$ cat src/rtl/pe_feed_pkg.sv
// Shared types and constants for the PE array feeder.
package pe_feed_pkg;

  typedef enum logic [1:0] {
    IDLE    = 2'd0,
    LOAD_WT = 2'd1,
    STREAM  = 2'd2,
    DRAIN   = 2'd3
  } state_t;

  localparam logic [2:0] PE_SHARE_NONE = 3'b000;
  localparam logic [2:0] PE_SHARE_ROW  = 3'b001;
  localparam logic [2:0] PE_SHARE_COL  = 3'b010;
  localparam logic [2:0] PE_SHARE_DIAG = 3'b011;
  localparam logic [2:0] PE_SHARE_ALL  = 3'b100;

  // A vector needs depth cycles to cross the rows and column cycles to reach the staged output.
  function automatic int acc_lat_default(input int depth, input int column);
    return depth + column;
  endfunction

endpackage

$ cat src/rtl/pe_skew_line.sv
// Fixed-length delay line for one activation lane; synchronous clear.
module pe_skew_line #(
  parameter int bit_width = 8,
  parameter int DELAY     = 1
) (
  input  logic                 clk,
  input  logic                 clr,
  input  logic [bit_width-1:0] din,
  output logic [bit_width-1:0] dout
);

  logic [bit_width-1:0] stage [DELAY];

  always_ff @(posedge clk) begin
    if (clr) begin
      for (int i = 0; i < DELAY; i++) stage[i] <= '0;
    end else begin
      stage[0] <= din;
      for (int i = 1; i < DELAY; i++) stage[i] <= stage[i-1];
    end
  end

  assign dout = stage[DELAY-1];

endmodule

$ cat src/rtl/pe_array_feeder.sv
// Feeds one PE block: loads weight rows, streams diagonally skewed activations,
// tracks which staged results are real, and signals tile completion.
module pe_array_feeder
  import pe_feed_pkg::*;
#(
  parameter int bit_width       = 8,
  parameter int systolic_depth  = 4,
  parameter int systolic_column = 16,
  parameter int ACC_LAT         = acc_lat_default(systolic_depth, systolic_column),
  parameter int NVEC_W          = 16
) (
  input  logic                                 clk,
  input  logic                                 rst_n,
  input  logic                                 cmd_valid,
  output logic                                 cmd_ready,
  input  logic [NVEC_W-1:0]                    cmd_nvec,
  input  logic                                 wt_valid,
  output logic                                 wt_ready,
  input  logic [bit_width*systolic_column-1:0] wt_row,
  input  logic                                 act_valid,
  output logic                                 act_ready,
  input  logic [bit_width*systolic_depth-1:0]  act_vec,
  output logic                                 is_wt,
  output logic [bit_width*systolic_column-1:0] wt_in,
  output logic [bit_width*systolic_depth-1:0]  data_in,
  output logic                                 acc_valid,
  output logic                                 done
);

  localparam int WC_W = $clog2(systolic_depth + 1);
  localparam int DC_W = $clog2(ACC_LAT + 1);
  localparam logic [WC_W-1:0] WT_LAST = WC_W'(systolic_depth - 1);
  localparam logic [DC_W-1:0] DR_LAST = DC_W'(ACC_LAT - 1);

  state_t              state;
  logic [NVEC_W-1:0]   nvec;
  logic [NVEC_W-1:0]   vec_cnt;
  logic [WC_W-1:0]     wt_cnt;
  logic [DC_W-1:0]     drain_cnt;
  logic [ACC_LAT-1:0]  tag;

  logic wt_fire;
  logic act_fire;
  logic [bit_width*systolic_depth-1:0] inject;

  assign wt_fire  = wt_valid & wt_ready;
  assign act_fire = act_valid & act_ready;
  // The array never stalls, so a missing vector becomes an all-zero bubble.
  assign inject   = act_fire ? act_vec : '0;
  assign acc_valid = tag[ACC_LAT-1];

  always_ff @(posedge clk) begin
    if (!rst_n) begin
      state     <= IDLE;
      cmd_ready <= 1'b1;
      wt_ready  <= 1'b0;
      act_ready <= 1'b0;
      is_wt     <= 1'b0;
      wt_in     <= '0;
      done      <= 1'b0;
      nvec      <= '0;
      vec_cnt   <= '0;
      wt_cnt    <= '0;
      drain_cnt <= '0;
      tag       <= '0;
    end else begin
      is_wt <= 1'b0;
      wt_in <= '0;
      done  <= 1'b0;
      tag   <= {tag[ACC_LAT-2:0], act_fire};
      case (state)
        IDLE: begin
          cmd_ready <= 1'b1;
          if (cmd_valid && cmd_ready) begin
            nvec      <= cmd_nvec;
            wt_cnt    <= '0;
            vec_cnt   <= '0;
            cmd_ready <= 1'b0;
            wt_ready  <= 1'b1;
            state     <= LOAD_WT;
          end
        end
        LOAD_WT: begin
          if (wt_fire) begin
            is_wt  <= 1'b1;
            wt_in  <= wt_row;
            wt_cnt <= wt_cnt + WC_W'(1);
            if (wt_cnt == WT_LAST) begin
              wt_ready <= 1'b0;
              if (nvec == '0) begin
                done  <= 1'b1;
                state <= IDLE;
              end else begin
                act_ready <= 1'b1;
                state     <= STREAM;
              end
            end
          end
        end
        STREAM: begin
          if (act_fire) begin
            vec_cnt <= vec_cnt + NVEC_W'(1);
            if (vec_cnt == nvec - NVEC_W'(1)) begin
              act_ready <= 1'b0;
              drain_cnt <= '0;
              state     <= DRAIN;
            end
          end
        end
        DRAIN: begin
          // Long enough for the last tag to leave the pipe and the skew lines to empty.
          if (drain_cnt == DR_LAST) begin
            done  <= 1'b1;
            state <= IDLE;
          end else begin
            drain_cnt <= drain_cnt + DC_W'(1);
          end
        end
        default: state <= IDLE;
      endcase
    end
  end

  for (genvar k = 0; k < systolic_depth; k++) begin : g_lane
    pe_skew_line #(
      .bit_width(bit_width),
      .DELAY    (k + 1)
    ) u_skew (
      .clk (clk),
      .clr (!rst_n),
      .din (inject[k*bit_width +: bit_width]),
      .dout(data_in[k*bit_width +: bit_width])
    );
  end

endmodule

$ cat config.mk
export PLATFORM = asap7
export DESIGN_NAME = pe_array_feeder
export DESIGN_NICKNAME = d
export VERILOG_FILES = /design/src/rtl/pe_feed_pkg.sv /design/src/rtl/pe_skew_line.sv /design/src/rtl/pe_array_feeder.sv
export SDC_FILE = /design/constraint.sdc
export NUM_CORES = 1
export LEC_CHECK = 0
export BUFFER_PORTS_ARGS = -buffer_cell BUFx2_ASAP7_75t_R
export CORE_ASPECT_RATIO = 1.75
export CORE_MARGIN = 1
export CORE_UTILIZATION = 45
export CORNER = WC
export DETAILED_ROUTE_END_ITERATION = 8
export PLACE_DENSITY = 0.75
export SKIP_CTS_REPAIR_TIMING = 1
export SYNTH_ARGS = -nofsm -noshare
export SYNTH_HDL_FRONTEND = slang
export SYNTH_HIERARCHICAL = 1
export SYNTH_MINIMUM_KEEP_SIZE = 0
export SYNTH_SLANG_ARGS = --single-unit
$ cat constraint.sdc
# times in ps, capacitances in fF
create_clock -name clk -period 1420 [get_ports clk]
set_clock_uncertainty 10 [all_clocks]
set_input_delay 142 -clock clk [delete_from_list [all_inputs] [get_ports clk]]
set_output_delay 142 -clock clk [all_outputs]
set_load 1 [all_outputs]
==> results of run 1 <==
-- Yosys cell counts, types with 2 or more instances --
| master | instances |
|---|---|
| INVx1 | 191 |
| BUFx2 | 82 |
| AND2x2 | 45 |
| INVx3 | 2 |
| XNOR2x2 | 11 |
| NAND3x1 | 2 |
| AND4x1 | 10 |
| BUFx12f | 6 |
| AO221x1 | 2 |
| OR3x1 | 18 |
| NAND2x1 | 24 |
| AND2x4 | 8 |
| OAI21x1 | 7 |
| DFFHQNx1 | 275 |
| NOR2x2 | 30 |
| BUFx3 | 3 |
| AOI21x1 | 4 |
| AND3x1 | 181 |
| OA211x2 | 21 |
| AO21x1 | 23 |
| NOR2x1 | 47 |
| AND5x1 | 4 |
| OA21x2 | 15 |
| OR4x1 | 4 |
| OR2x2 | 5 |
| XOR2x2 | 10 |
-- kinds of logic after synthesis --
family / Yosys count / share of synthesized area, %
AOI/OAI and AO/OA: 76 / 5.649
xor gates and xnor gates: 22 / 2.438
adders and majority gates: 1 / 0.09031
buffers and inverters: 288 / 11.57
DFF: 275 / 55.19
and+or+nand+nor: 382 / 25.07
-- registers in the layout, summed over array words and instances, names as in the netlist --
| name | cells |
|---|---|
| state | 2 |
| wt_cnt | 3 |
| vec_cnt | 16 |
| nvec | 16 |
| wt_ready | 1 |
| drain_cnt | 5 |
| wt_in | 128 |
| act_ready | 1 |
| tag | 20 |
| is_wt | 1 |
| done | 1 |
| g_lane.u_skew/stage | 80 |
| cmd_ready | 1 |
-- layout by cell type (no fill, tap or decap), types with 2 or more instances in the layout --
master	Yosys	layout
BUFx16f	0	12
AOI21x1	4	4
OA21x2	15	15
INVx4	1	2
INVx3	2	3
AND2x4	8	8
AND5x1	4	4
AND4x1	10	10
NOR2x2	30	30
DFFHQNx1	275	275
OR3x1	18	18
AO221x1	2	2
XOR2x2	10	10
OR2x2	5	5
AND2x2	45	45
BUFx4f	1	2
OR4x1	4	4
BUFx24	0	3
XNOR2x2	11	11
BUFx2	82	349
OA211x2	21	21
AO21x1	23	23
OAI21x1	7	7
INVx1	191	189
NAND3x1	2	2
AND3x1	181	181
NAND2x1	24	24
BUFx8	0	3
NOR2x1	47	47
BUFx5	0	3
-- metal layers --
metal  up-vias  part of all wire (%)
M1        3759                     -
M2        4509                    34
M3         543                    46
M4         221                    11
M5           2                   9.0
M6           2                     0
M7           -                     0
-- metrics by stage --
stage	instance area [um2]	setup WS [ps]	hold WS (ps)
floorplan	145.3	904.4	60.63
global placement	168.3	801.5	61.76
detailed placement	168.3	798.6	62.08
CTS	175.4	798.5	32.99
global route	175.4	770.1	28.07
finish	175.4	791.9	35.51
-- worst paths after layout --
path | startpoint | end | slack, ps | cells past startpoint
setup / recovery | state[0] | vec_cnt[8] | 792 | 8
setup reg to reg | state[0] | vec_cnt[8] | 792 | 8
hold / removal | wt_row[109] | wt_in[109] | 36 | 2
hold reg to reg | g_lane[3].u_skew/stage[1][7] | g_lane[3].u_skew/stage[2][7] | 56 | 1
-- report_power, final --
group	internal (mW)	switching (mW)	leakage, nW
Clock	0.0740	0.0619	143
Combinational	0.0181	0.0161	1470
Sequential	0.185	0.00321	695
Total	0.277	0.0813	2310
-- area by class of cell --
cell class	instances	area, um2
fillers	1537	143.0
clock buffers	21	6.124
clock inverters	4	0.9477
flip-flops and latches	275	80.19
inverters	195	8.792
repair buffers	353	25.94
multi-input cells	481	48.30
well taps	174	5.074
==> results by group, run 1 <==
Timing
  – Max Transition Viols Final: 0
  – Setup violators final: 0
  – Hold Vio Cnt, Final: 0
  – Worst Tran Pin Value: 257.8 ps
  – Max Clock Freq: 1592 MHz
  – RSZ-0062 raised after global routing: false
  – Post-route clock period utilization: 44.23%
  – Relative slew slack: 19.44%
  – Fin Setup TNS: 0 ps
  – Clock period minus worst slack: 628.1 ps

Logic synthesis
  – Most instantiated flip-flop cell in the synthesis netlist: DFFHQNx1
  – Count of warnings emitted by yosys: 37
  – Synth Area per Inst: 0.1392 um2
  – Register area share after synthesis: 55.19%
  – Net count after synthesis: 1225
  – Post-synthesis cell type with the largest combined area: DFFHQNx1
  – Cell area after synthesis: 145.3 um2
  – Area share of the largest cell type after synthesis: 55.19%
  – Share of async-settable or async-resettable flops after synthesis: 0%
  – Gate count after technology mapping: 1044
  – Netlist cell types: 40
  – Most area-consuming cells after synthesis: DFFHQNx1 55%, AND3x1 11%, INVx1 5.7%
  – FF+latch count, synth: 275

Critical path
  – Worst Path Buf+Inv: 2
  – Endpoint type of the worst setup path: register
  – Worst setup SP type: register
  – Cell with the biggest individual delay on the critical path: DFFHQNx1
  – Cell family contributing the most delay on the critical path: simple AND/OR/NAND/NOR gates
  – Largest driver fanout on the critical path: 39
  – Ordered list of cells on the worst path: INVx1 -> OR4x1 -> BUFx2 -> AO21x1 -> OR2x2 -> OR3x1 -> XNOR2x1 -> AND2x2
  – Worst stage delay on the critical path: 125 ps
  – Category of the most critical setup path: reg2reg
  – Data required time of the critical path: 1507 ps
  – Worst Path Arrival: 715 ps

Clock tree
  – Clock-pin slew reported for the worst setup and hold paths after clock tree synthesis: 28 ps
  – Clock insertion delay at the later pin of the skew report: 117 ps
  – Clock tree from TritonCTS: built
  – Clock Tree Root: BUFx8
  – Total number of H-tree levels: 1
  – Clk sink count: 275
  – Buffer depth of the longest clock path: 3
  – Total CTS buffers: 15

Detailed routing
  – Routed Wire Length: 2.870 mm
  – Number of DRC markers in iteration 0: 276
  – Antenna-violating nets left: 0
  – Number of design rule violations left after detail routing: 0
  – M3 WL: 1.334 mm
  – Drt wl/cell: 1.910 um
  – Detailed-route via count: 9036
  – Iteration count of the initial detailed-routing pass: 4
  – M4 routed wirelength: 312 um
  – M2 Routed Length: 964 um
  – Avg Vias per Cell: 6.012

Final layout
  – Core occupancy in the finished layout: 55.08%
  – Fin nets: 1502
  – Share of post-route cells with drive strength above 1: 40.11%
  – Finished Layout Cells: 1503
  – Area growth, synth to finish: 20.69%
  – Antenna cell count: 0

Die
  – Initial cell density of the core: 45.64%
  – Area of the placeable core: 318.4 um2
  – FP Rows: 87
  – Die W: 15.58 um
  – IO Pins: 347
  – Die Outline Area: 401.6 um2
  – Height of the die: 25.77 um

Global route
  – Largest net degree at the start of global routing: 80
  – Via count of the first global-routing pass: 8692
  – GRT M2 Usage: 16.47%
  – GRT Util Overall: 8.347%
  – GRT Max-Usage Layer: M3
  – M4 GRT Util: 3.125%
  – Global-route congestion overflow total: 0
  – Grt M3 use: 16.66%
  – Global-route wire length before repair: 4.369 mm

Placement
  – Count of buffers inserted at the top-level ports: 346
  – Final RePlAce weighted congestion: 0.5510
  – Hpwl dp: 2.246 mm
  – Cell count after placement: 1478

Run
  – Number of max-cap violations: 0

Power
  – Total power of the final layout: 360.9 uW
  – Worst ir drop on vdd: 0.9085 mV
  – Static power due to leakage: 2308 nW
  – Ratio of total power to cell area: 2058 mW/mm2

Status
  – Result of the run: finished, final reports clean

Hold path
  – Min-Delay Path Class: in2reg
Power figures use the tool's default switching activity.
==> run 2: changes to the inputs <==
--- a/config.mk
+++ b/config.mk
@@ -5,13 +5,14 @@
 export SDC_FILE = /design/constraint.sdc
 export NUM_CORES = 1
 export LEC_CHECK = 0
+export ABC_AREA = 1
 export BUFFER_PORTS_ARGS = -buffer_cell BUFx2_ASAP7_75t_R
 export CORE_ASPECT_RATIO = 1.75
 export CORE_MARGIN = 1
 export CORE_UTILIZATION = 45
 export CORNER = WC
 export DETAILED_ROUTE_END_ITERATION = 8
-export PLACE_DENSITY = 0.75
+export PLACE_DENSITY = 0.74
 export SKIP_CTS_REPAIR_TIMING = 1
 export SYNTH_ARGS = -nofsm -noshare
 export SYNTH_HDL_FRONTEND = slang
==> constraint.sdc (replaced) <==
# times in ps, capacitances in fF
create_clock -name clk -period 640 [get_ports clk]
set_clock_uncertainty 10 [all_clocks]
set_input_delay 64 -clock clk [delete_from_list [all_inputs] [get_ports clk]]
set_output_delay 64 -clock clk [all_outputs]
set_load 1 [all_outputs]
==> run 2 against run 1 <==
Register-to-register slack worse by 720 ps; final cell count up 28%; core utilization up 6.7 points; synthesized cell count is 7.3% higher; total power grew 130%; combinational power rose to 3.9 times the previous value; critical path depth up 5; area after synthesis increased by 5.1%; maximum frequency rose by 9.9%; flip-flop and latch count did not move; count of clock-buffer cells in the layout is the same; wire length is 22% higher; largest cell class unchanged.
==> results by group, run 2 <==
Die
  – Height of the die: 26.37 um
  – Area of the placeable core: 333.5 um2
  – FP Rows: 89
  – IO Pins: 347
  – Die W: 15.93 um
  – Initial cell density of the core: 45.81%
  – Die Outline Area: 420.0 um2

Final layout
  – Flip-flop count of the largest register after layout: 128
  – Most used cells in the layout excluding fill and tap cells: 670 x BUFx2, 275 x DFFHQNx1, 253 x INVx1
  – Largest registers: wt_in x128, g_lane.u_skew/stage x80, tag x20
  – Area growth, synth to finish: 34.88%
  – Most common cell after layout, fill and taps aside: BUFx2
  – Top register by number of flip-flops: wt_in
  – Antenna cell count: 0
  – Fin nets: 1922
  – Share of post-route cells with drive strength above 1: 55.47%

Power
  – Total power of the final layout: 835.8 uW
  – Static power due to leakage: 2759 nW
  – Part of the total power dissipated in sequential elements: 50.5%
  – Worst ir drop on vdd: 1.755 mV
  – Clk pwr share: 32.6%
  – Switching portion of total power: 24.86%
  – Internal power of the cells: 625.3 uW
  – Ratio of total power to cell area: 4057 mW/mm2
  – Switch Pwr: 207.8 uW
  – Share of total power in combinational logic: 16.9%

Critical path
  – R2R Setup Slk: 69 ps
  – Worst Path Arrival: 650 ps
  – Ordered list of cells on the worst path: NAND2x2 -> NOR2x2 -> NAND2x2 -> INVx5 -> NAND2x2 -> OAI21x1 -> NAND2x2 -> AND2x4 -> NAND2x1 -> NOR2x1 -> AOI21x1 -> OR2x2 -> AOI21x1
  – Cell with the biggest individual delay on the critical path: DFFHQNx1
  – Endpoint type of the worst setup path: register
  – Critical register-to-register path startpoint: nvec[1]
  – Data required time of the critical path: 719 ps
  – Category of the most critical setup path: reg2reg
  – Largest driver fanout on the critical path: 7
  – Most frequent CP cell: NAND2x2
  – Capture point of the worst reg-to-reg path: state[0]
  – Worst stage delay on the critical path: 109 ps
  – Worst setup SP type: register
  – Number of cells on the worst reg-to-reg path: 13

Timing
  – Relative slew slack: 26.37%
  – Worst Tran Pin Value: 235.6 ps
  – Post-route clock period utilization: 89.29%
  – RSZ-0062 raised after global routing: false
  – PnR worst setup slack: 68.54 ps
  – Max Transition Viols Final: 0
  – Fin Setup TNS: 0 ps
  – Setup violators final: 0
  – Final Hold Slack: 5.405 ps
  – Max Clock Freq: 1750 MHz
  – Clock period minus worst slack: 571.5 ps
  – Hold Vio Cnt, Final: 0

Clock tree
  – Clock-pin slew reported for the worst setup and hold paths after clock tree synthesis: 27 ps
  – Clock tree from TritonCTS: built
  – Clock insertion delay at the later pin of the skew report: 118 ps
  – Total CTS buffers: 15
  – Clk sink count: 275
  – Buffer depth of the longest clock path: 3
  – Clock Tree Root: BUFx8
  – Total number of H-tree levels: 1

Logic synthesis
  – Area share of the largest cell type after synthesis: 52.50%
  – Synth Area per Inst: 0.1364 um2
  – Netlist cell types: 30
  – Most common cell in the synthesized netlist: DFFHQNx1
  – Leading post-synthesis cells by instance count: 275 x DFFHQNx1, 255 x INVx1, 142 x AND2x2
  – FF+latch count, synth: 275
  – Share of async-settable or async-resettable flops after synthesis: 0%
  – Post-synthesis cell type with the largest combined area: DFFHQNx1
  – Register area share after synthesis: 52.50%
  – Net count after synthesis: 1301
  – Gate count after technology mapping: 1120
  – Most area-consuming cells after synthesis: DFFHQNx1 52%, AND2x2 8.1%, INVx1 7.3%
  – Cell area after synthesis: 152.8 um2
  – Count of warnings emitted by yosys: 37
  – Most instantiated flip-flop cell in the synthesis netlist: DFFHQNx1

Hold path
  – Min-Delay Path Class: in2reg
  – Hold worst-path end: tag[0]
  – Hold path startpoint: act_valid
  – Worst Hold Depth: 2

Global route
  – Via count of the first global-routing pass: 8859
  – Global-route wire length before repair: 4.479 mm
  – Global-route congestion overflow total: 0
  – Largest net degree at the start of global routing: 87
  – GRT Util Overall: 8.334%

Detailed routing
  – Routed Wire Length: 3.489 mm
  – Avg Vias per Cell: 5.545
  – Number of design rule violations left after detail routing: 0
  – Iteration count of the initial detailed-routing pass: 2
  – Detailed-route via count: 10674
  – Number of DRC markers in iteration 0: 165
  – Drt wl/cell: 1.812 um
  – Antenna-violating nets left: 0

Status
  – Result of the run: finished, final reports clean

Placement
  – Count of buffers inserted at the top-level ports: 346
  – Hpwl dp: 2.410 mm
  – Final RePlAce weighted congestion: 0.5907
  – Worst slack at placement: 78.10 ps

Run
  – Number of max-cap violations: 0
==> run 2: area by class of cell <==
type	count	area, um2
tap	178	5.190
clock inverter	2	0.5103
sequential	275	80.19
fill	1406	127.5
timing repair buffer	671	49.05
multi-input combinational	519	54.21
clock buffer	21	5.395
inverter	259	11.49
==> run 2: cells by family (layout without fill, tap and decap cells) <==
logic type | after synthesis | in the layout | share of synthesized area (%)
xor gates and xnor gates | 13 | 13 | 1.365
AOI/OAI and AO/OA | 100 | 100 | 7.225
and+or+nand+nor | 406 | 406 | 26.90
buffers and inverters | 326 | 953 | 12.02
DFF | 275 | 275 | 52.50
==> run 2: worst max path at each step <==
stage | start | end | slack [ps] | cells after the start
2_1_floorplan | nvec[1] | state[0] | 112 | 13
3_3_place_gp | nvec[1] | state[0] | 87 | 13
3_5_place_dp | nvec[1] | state[0] | 78 | 13
4_1_cts | nvec[1] | state[0] | 71 | 13
5_1_grt | nvec[1] | state[0] | 42 | 13
6_report | nvec[1] | state[0] | 69 | 13
==> run 2: per-layer routing <==
| metal | global-route usage, % | vias to the layer above | wire (um) |
|---|---|---|---|
| M2 | 16.72 | 5357 | 1100 |
| M7 | 0 | - | 0 |
| M5 | 4.632 | 0 | 207 |
| M3 | 16.34 | 646 | 1780 |
| M1 | - | 4467 | - |
| M4 | 3.333 | 204 | 400 |
| M6 | 0 | 0 | 0 |
==> run 2: through the flow <==
step / cell area, um2 / std cells / utilization (%)
final: 206.0 / 1925 / 61.78
after global routing: 206.0 / 1925 / 61.78
after CTS: 183.1 / 1611 / 54.92
after detailed placement: 177.2 / 1588 / 53.15
after global placement: 177.2 / 1588 / 53.15
after floorplan: 152.8 / 1120 / -
==> run 2: power by group through the flow <==
stage / Combinational, mW / Sequential, mW / Clock [mW]
2_1_floorplan: 0.0953 / 0.435 / 0
3_3_place_gp: 0.114 / 0.436 / 0
3_5_place_dp: 0.115 / 0.436 / 0
4_1_cts: 0.115 / 0.422 / 0.276
5_1_grt: 0.149 / 0.422 / 0.287
6_report: 0.141 / 0.422 / 0.272
==> run 2: critical path, delay by kind of cell (launching register included) <==
kind / cells / cell delay [ps]
buffers and inverters: 1 / 30
AO/OA/AOI/OAI: 3 / 82
flip-flops: 1 / 109
AND/OR/NAND/NOR: 9 / 308
==> run 3: changes to the inputs <==
--- a/config.mk
+++ b/config.mk
@@ -8,11 +8,11 @@
 export ABC_AREA = 1
 export BUFFER_PORTS_ARGS = -buffer_cell BUFx2_ASAP7_75t_R
 export CORE_ASPECT_RATIO = 1.75
-export CORE_MARGIN = 1
 export CORE_UTILIZATION = 45
 export CORNER = WC
 export DETAILED_ROUTE_END_ITERATION = 8
 export PLACE_DENSITY = 0.74
+export REMOVE_ABC_BUFFERS = 1
 export SKIP_CTS_REPAIR_TIMING = 1
 export SYNTH_ARGS = -nofsm -noshare
 export SYNTH_HDL_FRONTEND = slang
==> run 3 against run 2 <==
Worst hold slack improved by 5.8 ps; count of clock-buffer cells in the layout increased by 2; wire length decreased by 0.34%; sequential share of layout area decreased by 0.18 points; critical path type unchanged; critical endpoint unchanged; highest routed layer unchanged.
==> results by group, run 3 (synthesis results as in run 2) <==
Critical path
  – Worst setup SP type: register
  – Category of the most critical setup path: reg2reg
  – Cell family contributing the most delay on the critical path: simple AND/OR/NAND/NOR gates
  – Worst stage delay on the critical path: 106 ps
  – Ordered list of cells on the worst path: NAND2x2 -> NOR2x2 -> NAND2x2 -> INVx5 -> NAND2x2 -> OAI21x1 -> NAND2x2 -> AND2x4 -> NAND2x1 -> NOR2x1 -> AOI21x1 -> OR2x2 -> AOI21x1
  – Endpoint type of the worst setup path: register
  – Most frequent CP cell: NAND2x2
  – Worst Path Arrival: 643 ps
  – Origin of the worst setup path: nvec[1]
  – Cell with the biggest individual delay on the critical path: DFFHQNx1
  – R2R Setup Slk: 80 ps
  – Number of cells on the worst reg-to-reg path: 13
  – Capture point of the worst reg-to-reg path: state[0]
  – Data required time of the critical path: 723 ps
  – WP depth: 13
  – Worst Path Buf+Inv: 1
  – Critical register-to-register path startpoint: nvec[1]
  – Largest driver fanout on the critical path: 7
  – Critical path capture point: state[0]

Global route
  – Largest net degree at the start of global routing: 51
  – GRT M2 Usage: 15.82%
  – Global-route congestion overflow total: 0
  – M4 GRT Util: 3.419%
  – GRT Max-Usage Layer: M3
  – Via count of the first global-routing pass: 9054
  – Grt M3 use: 16.62%
  – Global-route wire length before repair: 4.392 mm
  – GRT Util Overall: 8.023%

Timing
  – Max Transition Viols Final: 0
  – Max Clock Freq: 1785 MHz
  – Worst Tran Pin Value: 261.3 ps
  – PnR worst setup slack: 79.82 ps
  – RSZ-0062 raised after global routing: false
  – Setup violators final: 0
  – Clock period minus worst slack: 560.2 ps
  – Post-route clock period utilization: 87.53%
  – Hold Vio Cnt, Final: 0
  – Relative slew slack: 18.34%

Final layout
  – Largest registers: wt_in x128, g_lane.u_skew/stage x80, tag x20
  – Share of post-route cells with drive strength above 1: 55.64%
  – Filler Cell Count: 1408
  – Most common cell after layout, fill and taps aside: BUFx2
  – Top register by number of flip-flops: wt_in
  – Fin nets: 1927
  – Area growth, synth to finish: 35.50%
  – Flip-flop count of the largest register after layout: 128
  – Antenna cell count: 0
  – Most used cells in the layout excluding fill and tap cells: 675 x BUFx2, 275 x DFFHQNx1, 253 x INVx1

Detailed routing
  – Number of design rule violations left after detail routing: 0
  – Antenna-violating nets left: 0
  – Routed Wire Length: 3.477 mm
  – Iteration count of the initial detailed-routing pass: 3
  – Drt wl/cell: 1.800 um
  – Detailed-route via count: 10819
  – Avg Vias per Cell: 5.600
  – Number of DRC markers in iteration 0: 152

Status
  – Result of the run: finished, final reports clean

Clock tree
  – Total number of H-tree levels: 1
  – Clock tree from TritonCTS: built
  – Clk sink count: 275
  – Buffer depth of the longest clock path: 3
  – Total CTS buffers: 15
  – Clock Tree Root: BUFx8
  – Clock insertion delay at the later pin of the skew report: 117 ps
  – Clock-pin slew reported for the worst setup and hold paths after clock tree synthesis: 25 ps

Power
  – Static power due to leakage: 2784 nW
  – Worst ir drop on vdd: 1.757 mV
  – Total power of the final layout: 852.0 uW
  – Part of the total power dissipated in sequential elements: 49.5%
  – Ratio of total power to cell area: 4117 mW/mm2
  – Internal power of the cells: 641.5 uW
  – Clk pwr share: 33.7%
  – Switching portion of total power: 24.38%
  – Share of total power in combinational logic: 16.7%
  – Switch Pwr: 207.7 uW

Die
  – Die Outline Area: 420.0 um2
  – Height of the die: 26.37 um
  – IO Pins: 347
  – FP Rows: 89
  – Area of the placeable core: 333.5 um2
  – Die W: 15.93 um
  – Initial cell density of the core: 45.81%

Placement
  – Worst slack at placement: 78.00 ps
  – Count of buffers inserted at the top-level ports: 346
  – Final RePlAce weighted congestion: 0.5415
  – Hpwl dp: 2.327 mm

Hold path
  – Min-Delay Path Class: in2reg

Run
  – Number of max-cap violations: 0
==> run 3: cell count changes in the layout (fill, tap and decap cells not counted) <==
cell        previous run  this run
CKINVDCx16             1         0
CKINVDCx8              0         1
BUFx6f                 0         2
BUFx24                 1         2
BUFx10                 1         2
BUFx2                670       675
BUFx5                  3         1
==> run 3: worst min path at each step <==
stage	start	to	slack, ps	cells past startpoint
2_1_floorplan	rst_n	state[0]	55	2
3_3_place_gp	tag[0]	tag[1]	62	1
3_5_place_dp	tag[7]	tag[8]	62	1
4_1_cts	wt_row[113]	wt_in[113]	-37	2
5_1_grt	act_vec[13]	g_lane[1].u_skew/stage[0][5]	6	5
6_report	act_vec[13]	g_lane[1].u_skew/stage[0][5]	11	5
==> run 3: area by class of cell <==
type                            count  area (um2)  share of cell area (%)
Sequential cell                   275       80.19                   38.74
Multi-Input combinational cell    519       54.21                   26.19
Timing Repair Buffer              676       49.47                   23.90
Inverter                          259       11.49                   5.551
Clock buffer                       23       6.036                   2.916
Tap cell                          178       5.190                   2.508
Clock inverter                      2      0.3937                  0.1902
==> run 3: through the flow <==
step	util [%]	instances	cell area (um2)	TNS [ps]	hold slack (ps)
2_1_floorplan	-	1053	145.8	-118254	54.54
3_3_place_gp	53.25	1592	177.6	0	62.47
3_5_place_dp	53.25	1592	177.6	0	62.03
4_1_cts	55.18	1617	184.0	0	-37.37
5_1_grt	62.06	1932	207.0	0	6.459
6_report	62.06	1932	207.0	0	11.16
==> run 3: power groups by stage <==
stage,combinational [mW],sequential (mW),clock [mW]
finish,0.142,0.422,0.287
global route,0.149,0.422,0.302
CTS,0.116,0.422,0.292
detailed placement,0.115,0.436,0
global placement,0.114,0.436,0
floorplan,0.0873,0.435,0
==> run 3: worst min-delay path, delay by kind of cell <==
kind | cells | cell delay, ps
buffers and inverters | 3 | 60
and+or+nand+nor | 2 | 35
==> run 3: routing by layer <==
metal | wire length (um) | share of wire [%]
M7 | 0 | 0
M5 | 130 | 3.7
M6 | 0 | 0
M3 | 1758 | 51
M4 | 475 | 14
M2 | 1113 | 32
